[src/rtl/seg7_scan_driver.sv]
// Multiplexed N-digit 7-segment display driver.
// Latches a hex value and decimal points on a load strobe and scans the
// digits onto one shared segment bus. Each digit slot opens with one dead
// cycle to suppress ghosting. Leading zeros can be blanked, and the segment
// and digit polarities are selectable. All outputs are registered.
module seg7_scan_driver #(
    parameter int DIGITS         = 4,
    parameter int SCAN_DIV       = 50000,
    parameter int LZ_BLANK       = 1,
    parameter int SEG_ACTIVE_LOW = 0,
    parameter int DIG_ACTIVE_LOW = 0
) (
    input  logic                  clk,
    input  logic                  rst,
    input  logic                  load,
    input  logic [4*DIGITS-1:0]   value,
    input  logic [DIGITS-1:0]     dp_in,
    output logic [6:0]            seg,
    output logic                  dp,
    output logic [DIGITS-1:0]     dig,
    output logic                  frame_tick
);

    localparam int PW = (SCAN_DIV > 1) ? $clog2(SCAN_DIV) : 1;
    localparam int IW = (DIGITS > 1) ? $clog2(DIGITS) : 1;

    localparam logic [PW-1:0]     PRESC_LAST = PW'(SCAN_DIV - 1);
    localparam logic [IW-1:0]     IDX_LAST   = IW'(DIGITS - 1);
    localparam logic              SEG_INV    = (SEG_ACTIVE_LOW != 0);
    localparam logic              DIG_INV    = (DIG_ACTIVE_LOW != 0);
    localparam logic [6:0]        SEG_OFF    = {7{SEG_INV}};
    localparam logic              DP_OFF     = SEG_INV;
    localparam logic [DIGITS-1:0] DIG_OFF    = {DIGITS{DIG_INV}};

    // Scan position
    logic [PW-1:0]       presc_q, presc_d;
    logic [IW-1:0]       idx_q, idx_d;

    // Shadow copy of the displayed value
    logic [4*DIGITS-1:0] val_sh_q, val_sh_d;
    logic [DIGITS-1:0]   dp_sh_q, dp_sh_d;

    // Registered (physical polarity) outputs
    logic [6:0]          seg_q, seg_d;
    logic                dp_q, dp_d;
    logic [DIGITS-1:0]   dig_q, dig_d;
    logic                frame_tick_q, frame_tick_d;

    // Per-digit nibble view of the shadow, and whether each digit shows anything
    logic [3:0]          nib [DIGITS];
    logic [DIGITS-1:0]   digit_lit;

    genvar gi;
    generate
        for (gi = 0; gi < DIGITS; gi++) begin : g_digit
            assign nib[gi]       = val_sh_q[4*gi +: 4];
            assign digit_lit[gi] = (val_sh_q[4*gi +: 4] != 4'h0) | dp_sh_q[gi];
        end
    endgenerate

    // Hex to active-high {g,f,e,d,c,b,a}
    function automatic logic [6:0] glyph(input logic [3:0] h);
        logic [6:0] s;
        s = 7'b0000000;
        case (h)
            4'h0: s = 7'b0111111;
            4'h1: s = 7'b0000110;
            4'h2: s = 7'b1011011;
            4'h3: s = 7'b1001111;
            4'h4: s = 7'b1100110;
            4'h5: s = 7'b1101101;
            4'h6: s = 7'b1111101;
            4'h7: s = 7'b0000111;
            4'h8: s = 7'b1111111;
            4'h9: s = 7'b1101111;
            4'hA: s = 7'b1110111;
            4'hB: s = 7'b1111100;
            4'hC: s = 7'b0111001;
            4'hD: s = 7'b1011110;
            4'hE: s = 7'b1111001;
            4'hF: s = 7'b1110001;
            default: s = 7'b0000000;
        endcase
        return s;
    endfunction

    // Next-state: prescaler/digit advance, shadow capture, output decode
    always_comb begin
        logic       upper_lit;
        logic       blank;
        logic [6:0] seg_log;
        logic       dp_log;
        logic [DIGITS-1:0] dig_log;

        presc_d  = presc_q + 1'b1;
        idx_d    = idx_q;
        val_sh_d = val_sh_q;
        dp_sh_d  = dp_sh_q;
        upper_lit = 1'b0;
        blank     = 1'b0;
        seg_log   = 7'b0000000;
        dp_log    = 1'b0;
        dig_log   = '0;

        if (presc_q == PRESC_LAST) begin
            presc_d = '0;
            idx_d   = (idx_q == IDX_LAST) ? '0 : idx_q + 1'b1;
        end

        if (load) begin
            val_sh_d = value;
            dp_sh_d  = dp_in;
        end

        // A digit is a leading zero when it and every digit to its left are
        // unlit; digit 0 always shows so that zero reads as "0".
        for (int j = 0; j < DIGITS; j++) begin
            if (j >= int'(idx_q) && digit_lit[j]) begin
                upper_lit = 1'b1;
            end
        end
        blank = (LZ_BLANK != 0) && (idx_q != '0) && !upper_lit;

        // First cycle of each slot is dead: no digit driven, segments dark
        if (presc_q != '0) begin
            dig_log = DIGITS'(1) << idx_q;
            if (!blank) begin
                seg_log = glyph(nib[idx_q]);
                dp_log  = dp_sh_q[idx_q];
            end
        end

        seg_d        = seg_log ^ SEG_OFF;
        dp_d         = dp_log ^ DP_OFF;
        dig_d        = dig_log ^ DIG_OFF;
        frame_tick_d = (presc_q == PRESC_LAST) && (idx_q == IDX_LAST);
    end

    // Scan counters: restart at digit 0 on reset
    always_ff @(posedge clk) begin
        if (rst) begin
            presc_q <= '0;
            idx_q   <= '0;
        end else begin
            presc_q <= presc_d;
            idx_q   <= idx_d;
        end
    end

    // Shadow registers: reset wins over load
    always_ff @(posedge clk) begin
        if (rst) begin
            val_sh_q <= '0;
            dp_sh_q  <= '0;
        end else begin
            val_sh_q <= val_sh_d;
            dp_sh_q  <= dp_sh_d;
        end
    end

    // Output registers: inactive levels during reset
    always_ff @(posedge clk) begin
        if (rst) begin
            seg_q        <= SEG_OFF;
            dp_q         <= DP_OFF;
            dig_q        <= DIG_OFF;
            frame_tick_q <= 1'b0;
        end else begin
            seg_q        <= seg_d;
            dp_q         <= dp_d;
            dig_q        <= dig_d;
            frame_tick_q <= frame_tick_d;
        end
    end

    assign seg        = seg_q;
    assign dp         = dp_q;
    assign dig        = dig_q;
    assign frame_tick = frame_tick_q;

endmodule

[config.mk]
export PLATFORM = ihp-sg13g2
export DESIGN_NAME = seg7_scan_driver
export DESIGN_NICKNAME = d
export VERILOG_FILES = /design/src/rtl/seg7_scan_driver.sv
export SDC_FILE = /design/constraint.sdc
export NUM_CORES = 1
export LEC_CHECK = 0
export BUFFER_PORTS_ARGS = -buffer_cell sg13g2_buf_1
export CAP_MARGIN = 20
export CORE_MARGIN = 22
export CORE_UTILIZATION = 55
export DETAILED_ROUTE_END_ITERATION = 7
export PLACE_DENSITY = 0.81
export SLEW_MARGIN = 20
export SYNTH_ARGS = -nofsm -noshare
export SYNTH_HDL_FRONTEND = slang
export SYNTH_SLANG_ARGS = --single-unit
[constraint.sdc]
create_clock -name clk -period 1.6 [get_ports clk]
set_input_delay 0 -clock clk [delete_from_list [all_inputs] [get_ports clk]]
set_output_delay 0 -clock clk [all_outputs]
set_load 0.02 [all_outputs]
### Yosys cells after proc, flatten, opt, wreduce, memory -nomap -nowiden

Memory sizes are Yosys's and may differ from the RTL's. A register that Yosys moved wholly into a read port is not among the register bits.
Index checks and enable logic that the tools add are counted.

* flip-flop bits (word level): 44
* memories: 1
* bits in read-only memories: 112
* word-level logic and storage cells: 49
* input port bits: 23
* output and inout port bits: 13

Memory list
* (no name shown): depth 16, bits a word 7, read ports 1, clocked after memory_dff 1, wr ports 0, RTL line 65 `case (h)`

* shifts and indexed selects: 1
* reductions and logical operators: 15
* bitwise gates (word level): 6
* order comparisons: 5
* muxes and demuxes: 10
* add/sub/neg operators: 2
* equal/unequal tests: 2

Operator list (number)
* 16-bit by 1-bit adder with 16-bit output (second input constant): 1
* 16-bit == test (second input constant): 1
* 16-bit nonzero test: 1
* 4-bit nonzero test: 4
* 4-bit binary-select mux with 2-bit select: 1
* 4-bit 2-to-1 mux: 2
* 1-bit logical AND: 5
* 1-bit 2-to-1 mux: 5
* 1-bit by 2-bit >= comparator with 1-bit output (first input constant): 2
* 1-bit bitwise OR: 4
* 2-bit OR reduction: 2
* 1-bit by 2-bit << shifter with 4-bit output (first input constant): 1
* 3-bit >= comparator (second input constant): 1
* 2-bit by 3-bit less-than comparator with 1-bit output (second input constant): 1
* 2-bit inverter with 3-bit output: 1
* 3-bit OR reduction: 1
* 2-bit by 1-bit adder with 2-bit output (second input constant): 1
* 1-bit binary-select mux with 2-bit select: 1
* 2-bit == test (second input constant): 1
* 2-bit >= comparator (first input constant): 1
* 2-bit 2-to-1 mux: 1
* 2-bit nonzero test: 1
* 1-bit logical NOT: 1
* 1-bit inverter: 1

### Logic depth before layout (Yosys ltp)

Gate-level depths: netlist of run 1.

* word-level depth: 10
* depth in mapped cells: 8

### Least setup slack after synthesis of run 1

Ideal clock, no wire load.

* kind: reg2reg
* start: reg presc_q[1]
* end: reg presc_q[14]
* stages on the path, launching flop included: 6
* path buffers: 0
* library setup time: 0.120 ns
* slack: 0.404 ns
* arrival: 1.076 ns
* cell sequence: dfrbpq_1 -> nand4_1 -> nor4_2 -> nand4_1 -> xor2_1 -> nor2_2

* word-level cells in the longest chain between the ends: 2
* elaborated cells between the ends (all ways): 3
* those cells by class: 1 x add/sub; 1 x eq/ne; 1 x reduce/logical

Ends and longest elaborated chain
* from (decl): RTL line 36 `logic [PW-1:0] presc_q, presc_d;`
* from (signal assigned): RTL line 145 `presc_q <= presc_d;`
* branches (longest 2 deep; another with 16-bit by 1-bit adder with 16-bit output)

Parallel ways; which one is timed is not known.
A chain may end at the register's enable or synchronous reset.

### Worst setup path after layout of run 1

* start: reg presc_q[12]
* end: reg seg_q[4] (netlist: seg[4])

* word-level cells in the longest chain between the ends: 3

Ends and longest elaborated chain
* 16-bit nonzero test: RTL line 125 `if (presc_q != '0) begin`
* 1-bit inverter (no source line)
* 3-bit OR reduction (no source line)
* to (decl): RTL line 44 `logic [6:0] seg_q, seg_d;`

Every way passes these cells.

==> impl_metrics.py, run 1 <==
metrics = {
    "layout": {
        "finalNonFillerCells": 381,
        "nets": 401,
        "fillers": 367,
        "drive_above_1_share_pct": 3.412,
        "antennaDiodeCount": 0,
        "seq_area_um2": 2498,
        "multi_input_area_um2": 1871,
        "area_delta_synth_final_pct": 25.12,
    },
    "critical_path": {
        "endpoint_kind": "flop",
        "setup.worst_path.class": "flop to flop",
        "critPathRequiredTime_ns": 1.71,
        "start_kind": "flop",
        "path_max_fanout": 8,
        "arrival_ns": 1.41,
    },
    "global_routing": {
        "grt_max_degree": 9,
        "grt_use_total_pct": 6.377,
        "antenna_found_initial": 0,
        "gr-total-overflow": 0,
        "first_global_vias": 2171,
        "grt_first_pass_wirelength_mm": 12.95,
    },
    "clock_tree": {
        "cts_tree": "built",
        "cts_max_level": 3,
        "cts_hold_buf": 23,
        "clk_path_buf_depth": 2,
        "root_buffer": "buf_4",
        "clock-sinks": 51,
        "cts_resized": 0,
        "numCtsBuffers": 9,
        "clk_latency_ns": 0.23,
        "postCtsSetupRepairBufs": 0,
        "cts.clk_slew.worst_paths_ns": 0.05,
    },
    "sta": {
        "max-slew-margin-rel_pct": 88.57,
        "fin_setup_tns_ns": 0,
        "finalCritPeriodShare_pct": 81.33,
        "tightest_slew_ns": 0.2866,
        "fanout_violations": 0,
        "fin_crit_ns": 1.301,
        "maxSlewViolCount": 0,
        "setup_viol": 0,
        "fin_skew_ns": 0.006637,
        "max_freq_mhz": 768.5,
        "rsz0062_at_grt": "false",
        "finalHoldViolations": 0,
    },
    "synth": {
        "syn-cell-area_um2": 4543,
        "synthCells": 256,
        "syn-mean-instance-area_um2": 17.75,
        "ys.warnings.count": 1,
        "synth-seq-cells": 51,
        "ys_seq_area_share_pct": 54.99,
        "synth_cell_type_count": 29,
    },
    "detailed_routing": {
        "ant_nets": 0,
        "routed_wl_mm": 7.688,
        "wire_per_inst_um": 20.18,
        "dr.pass1.iters": 4,
        "drc": 0,
        "drt_iter0_markers": 103,
        "via_per_inst": 5.436,
        "vias": 2071,
    },
    "placement": {
        "hpwl_mm": 5.660,
        "placedCellCount": 344,
        "port_buffers": 35,
        "place.gp.congestion": 0.5094,
    },
    "floorplanning": {
        "row_count": 23,
        "die_x_um": 134.9,
        "die_y_um": 134.9,
        "fp.coreArea_um2": 7887,
        "dieArea_um2": 18190,
        "io_pins": 36,
        "initial_core_util_pct": 57.60,
        "n_tap_cell": 0,
    },
    "run_status": {
        "status": "finished, final reports clean",
    },
    "power_and_ir_drop": {
        "ir_worst_vdd_uv": 5391,
        "p_per_area_nw_per_um2": 437.8,
        "p_leak_nw": 165.6,
    },
    "job": {
        "cap_violations": 0,
    },
    "min_path": {
        "hold_path.class": "input pin to flop",
    },
}
==> layout make-up <==
cell class | count | area share, %
clock buffers | 9 | 2.298
clock inverters | 5 | 0.4788
inverters | 5 | 0.4788
multi-input cells | 184 | 32.91
flip-flops and latches | 51 | 43.95
tie cells | 51 | 6.511
repair buffers | 76 | 13.37
==> sequential cells by signal (all words and copies together), names as in the netlist <==
name,cells
val_sh_q,16
idx_q,2
dp_sh_q,4
seg,7
dp,1
frame_tick,1
dig,4
presc_q,16
==> cell families (layout without fill, tap and decap cells) <==
family / Yosys count / count (layout) / share of synthesized area, %
AO/OA/AOI/OAI: 35 / 35 / 7.588
XOR/XNOR: 17 / 17 / 5.431
buffers and inverters: 20 / 95 / 3.674
flip-flops: 51 / 51 / 54.99
multiplexers: 5 / 5 / 4.193
other: 1 / 51 / 0.1597
AND/OR/NAND/NOR: 127 / 127 / 23.96
==> through the flow <==
stage | instance area, um^2 | hold WS, ns | worst slack, ns | power (W) | utilization [%]
2_1_floorplan | 4906 | 0.1050 | 0.4038 | 0.001937 | -
3_3_place_gp | 5151 | 0.1698 | 0.3624 | 0.001979 | 65.31
3_5_place_dp | 5151 | 0.1759 | 0.3368 | 0.001985 | 65.31
4_1_cts | 5685 | 0.01239 | 0.3171 | 0.002494 | 72.07
5_1_grt | 5685 | 0.03530 | 0.1944 | 0.002563 | 72.07
6_report | 5685 | 0.02872 | 0.2987 | 0.002489 | 72.07
==> synthesized netlist by cell type (all sizes together) <==
master	n	share of area, %
dfrbpq	51	55
nand2	39	6.2
a21oi	25	5.0
nor2	25	4.2
nand2b	23	4.6
buf	15	3.1
nor3	11	2.2
xor2	10	3.2
xnor2	7	2.2
nor4	6	1.7
inv	5	0.60
mux4	5	4.2
nand3	5	1.0
and2	4	0.80
nand4	4	0.96
nor2b	4	0.80
o21ai	4	0.80
a21o	3	0.84
a221oi	3	0.96
or2	3	0.60
or4	2	0.68
or3	1	0.28
tiehi	1	0.16
==> critical path: stages, from the launching register on <==
cell and delay [ns]:
dfrbpq_1 0.22, or4_1 0.21, nor4_1 0.16, buf_1 0.14, a21o_1 0.17, a21o_1 0.19
nor3_1 0.09
==> where the power goes <==
group	internal, W	total, W	switching [W]
Sequential	0.00178	0.00180	0.0000211
Clock	0.000217	0.000489	0.000272
Combinational	0.0000958	0.000197	0.000102
==> final timing paths <==
path               startpoint           to  slack (ns)  depth (start not counted)
setup / recovery  presc_q[12]       seg[4]        0.30                          6
hold / removal           load  val_sh_q[6]        0.03                          3
setup reg to reg  presc_q[12]       seg[4]        0.30                          6
hold reg to reg   val_sh_q[2]  val_sh_q[2]        0.32                          2
==> cells in the final DEF (no fill, tap or decap), drive strengths merged, types with 5 or more instances in the layout <==
| master | instances |
|---|---|
| a21oi | 25 |
| dlygate4sd3 | 23 |
| dfrbpq | 51 |
| nor3 | 11 |
| mux4 | 5 |
| xor2 | 10 |
| tiehi | 51 |
| nand2 | 39 |
| xnor2 | 7 |
| buf | 62 |
| inv | 10 |
| nor4 | 6 |
| nand3 | 5 |
| nand2b | 23 |
| nor2 | 25 |
==> metal layers <==
layer | vias to the layer above | routed length [um] | track usage [%]
Metal1 | 1108 | - | -
Metal2 | 907 | 4217 | 16.86
Metal3 | 56 | 3268 | 9.574
Metal4 | 0 | 202 | 0
Metal5 | - | 0 | 0
No activity file was read; power rests on OpenSTA's default activity.
==> run 2: changes to the inputs <==
--- a/config.mk
+++ b/config.mk
@@ -5,12 +5,13 @@
 export SDC_FILE = /design/constraint.sdc
 export NUM_CORES = 1
 export LEC_CHECK = 0
+export ABC_AREA = 1
 export BUFFER_PORTS_ARGS = -buffer_cell sg13g2_buf_1
 export CAP_MARGIN = 20
 export CORE_MARGIN = 22
-export CORE_UTILIZATION = 55
+export CORE_UTILIZATION = 51
 export DETAILED_ROUTE_END_ITERATION = 7
-export PLACE_DENSITY = 0.81
+export PLACE_DENSITY = 0.79
 export SLEW_MARGIN = 20
 export SYNTH_ARGS = -nofsm -noshare
 export SYNTH_HDL_FRONTEND = slang
==> constraint.sdc (replaced) <==
create_clock -name clk -period 1.1 [get_ports clk]
set_input_delay 0 -clock clk [delete_from_list [all_inputs] [get_ports clk]]
set_output_delay 0 -clock clk [all_outputs]
set_load 0.02 [all_outputs]
==> impl_metrics.py, run 2 <==
metrics = {
    "critical_path": {
        "ff2ff_path_depth": 12,
        "endpoint_kind": "flop",
        "critPathRequiredTime_ns": 1.21,
        "path_max_fanout": 4,
        "setup.worst_path.class": "flop to flop",
        "r2r-start": "idx_q[0]",
        "arrival_ns": 1.33,
        "rrSetupSlack_ns": -0.12,
        "start_kind": "flop",
        "r2r_end": "seg[1]",
    },
    "sta": {
        "finalHoldViolations": 0,
        "fanout_violations": 0,
        "max_freq_mhz": 819.0,
        "maxSlewViolCount": 0,
        "finalCritPeriodShare_pct": 111.0,
        "fin_skew_ns": 0.006504,
        "tightest_slew_ns": 0.2155,
        "rsz0062_at_grt": "true",
        "setup_viol": 13,
        "setup_ws_ns": -0.1210,
        "fin_crit_ns": 1.221,
        "fin_hold_ws_ns": 0.02518,
        "max-slew-margin-rel_pct": 91.40,
    },
    "detailed_routing": {
        "drt_iter0_markers": 128,
        "vias": 2371,
        "wire_per_inst_um": 18.31,
        "via_per_inst": 5.099,
        "dr.pass1.iters": 4,
        "routed_wl_mm": 8.513,
        "ant_nets": 0,
        "drc": 0,
    },
    "run_status": {
        "status": "finished, violations left",
        "violations": "setup timing",
    },
    "synth": {
        "yosysMostFrequentCell": "inv_1",
        "ys.warnings.count": 1,
        "syn-mean-instance-area_um2": 15.53,
        "synth-compound-area-share_pct": 14.38,
        "synthMuxAreaShare_pct": 0,
        "syn-cell-area_um2": 4378,
        "synth_common_cells": "inv_1 (52), dfrbpq_1 (51), nor2_1 (33), o21ai_1 (30), a21oi_1 (29)",
        "synth_xor_xnor_area_share_pct": 0,
        "synth_cell_type_count": 22,
        "yosysTopAreaCell": "dfrbpq_1",
        "synthCells": 282,
        "synth_top_area_share_pct": 57.07,
        "synth_comb_area_leader": "simple AND/OR/NAND/NOR gates",
        "synth-seq-cells": 51,
        "synth-main-ff-cell": "dfrbpq_1",
        "ys_seq_area_share_pct": 57.07,
        "ys_top_cells_by_area": "dfrbpq_1 (57%), inv_1 (6.5%), o21ai_1 (6.2%)",
        "yosys.area_share.simple_pct": 20.60,
    },
    "global_routing": {
        "metal3_usage_pct": 9.559,
        "grt_max_degree": 9,
        "grt_use_metal4_pct": 0.2606,
        "grt_first_pass_wirelength_mm": 13.26,
        "gr-total-overflow": 0,
        "globalRoutemetal2Util_pct": 16.81,
        "antenna_found_initial": 0,
        "top_usage_layer": "Metal2",
        "first_global_vias": 2361,
        "grt_use_total_pct": 6.415,
    },
    "clock_tree": {
        "cts_tree": "built",
        "clock-sinks": 51,
        "numCtsBuffers": 9,
        "cts_max_level": 3,
        "clk_latency_ns": 0.24,
        "root_buffer": "buf_4",
        "clk_path_buf_depth": 2,
        "cts.clk_slew.worst_paths_ns": 0.05,
    },
    "placement": {
        "hpwl_mm": 5.988,
        "place.gp.congestion": 0.4957,
        "port_buffers": 35,
    },
    "layout": {
        "seq_area_um2": 2511,
        "area_delta_synth_final_pct": 40.32,
        "final_util_pct": 73.48,
        "multi_input_area_um2": 1644,
        "antennaDiodeCount": 0,
        "drive_above_1_share_pct": 13.33,
        "nets": 483,
        "fillers": 365,
        "final_cell_mix": "buf_1 (101), tiehi (51), inv_1 (47), dfrbpq_1 (44), o21ai_1 (30)",
        "final_common_cell": "buf_1",
    },
    "floorplanning": {
        "dieArea_um2": 18670,
        "n_tap_cell": 0,
        "initial_core_util_pct": 52.37,
        "die_y_um": 136.7,
        "row_count": 24,
        "io_pins": 36,
        "fp.coreArea_um2": 8361,
        "die_x_um": 136.7,
    },
    "min_path": {
        "worstHoldPathCells": 3,
        "min-delay-start": "dp_in[3]",
        "hold_end": "dp_sh_q[3]",
        "hold_path.class": "input pin to flop",
    },
    "job": {
        "cap_violations": 0,
    },
    "power_and_ir_drop": {
        "p_per_area_nw_per_um2": 602.1,
        "p_leak_nw": 176.7,
        "ir_worst_vdd_uv": 5240,
    },
}
## run 2: changes by cell type after synthesis, moves of 7 or more
cell	previous run	this run
inv_1	5	52
nand2_1	39	21
nand2b_1	23	1
nor2_1	23	33
nor3_1	11	18
o21ai_1	4	30
xnor2_1	7	0
xor2_1	10	0
## run 2: how the worst max path moves through the flow
stage                     from     endpoint  depth (start not counted)
floorplan           presc_q[1]  presc_q[15]                          9
global placement    presc_q[1]  presc_q[15]                          9
detailed placement  presc_q[1]  presc_q[15]                          9
CTS                 presc_q[1]  presc_q[15]                         10
global route          idx_q[0]       seg[1]                         12
finish                idx_q[0]       seg[1]                         12
## run 2: cell type report
cell class	count	area share [%]
Sequential cell	51	40.87
Multi-Input combinational cell	170	26.76
Timing Repair Buffer	124	18.46
Tie cell	51	6.025
Inverter	53	5.080
Clock buffer	11	2.363
Clock inverter	5	0.4430
## run 2: cells by family (layout without fill, tap and decap cells)
kind of cell	Yosys count	after routing
flops	51	51
simple gates	104	104
buf+inv	60	193
compound gates	66	66
other cells	1	51
## run 2: report_power, final
part	total [W]	switching [W]	internal (W)
logic	0.000328	0.000188	0.000140
clock network	0.000747	0.000411	0.000336
registers	0.00262	0.0000260	0.00260
## run 2: what timing repair did
| item | 4_1_cts | 5_1_grt |
|---|---|---|
| setup buffers | 11 | 9 |
| hold buffers | 20 | 0 |
| pin swaps | 6 | 10 |
| endpoints found under the hold margin | 22 | 0 |
| resized for setup | 17 | 20 |
| endpoints found under the setup margin | 14 | 30 |
## run 2: layer usage
| metal | vias up | wire [um] |
|---|---|---|
| Metal2 | 1027 | 4634 |
| Metal4 | 0 | 394 |
| Metal3 | 65 | 3484 |
| Metal1 | 1279 | - |
| Metal5 | - | 0 |
## run 2: through the flow
step	area (um^2)	setup TNS, ns	total power, W	cells	setup WS [ns]
final	6144	-1.053	0.003699	465	-0.1210
after floorplan	4776	-0.5358	0.002806	332	-0.1804
after detailed placement	5345	-0.7722	0.002904	410	-0.1531
after global routing	6144	-2.785	0.003821	465	-0.2258
after global placement	5345	-0.3058	0.002895	410	-0.1012
after CTS	5982	-0.5661	0.003690	457	-0.1275
## run 2: worst max-delay path: stages, from the launching register on
cell      delay (ns)
dfrbpq_2        0.22
inv_4           0.04
nor2_2          0.07
buf_1           0.08
inv_1           0.05
nor2_1          0.08
nor4_2          0.06
inv_2           0.07
nand2_2         0.09
a21oi_2         0.12
buf_1           0.09
o21ai_1         0.05
a21oi_1         0.06
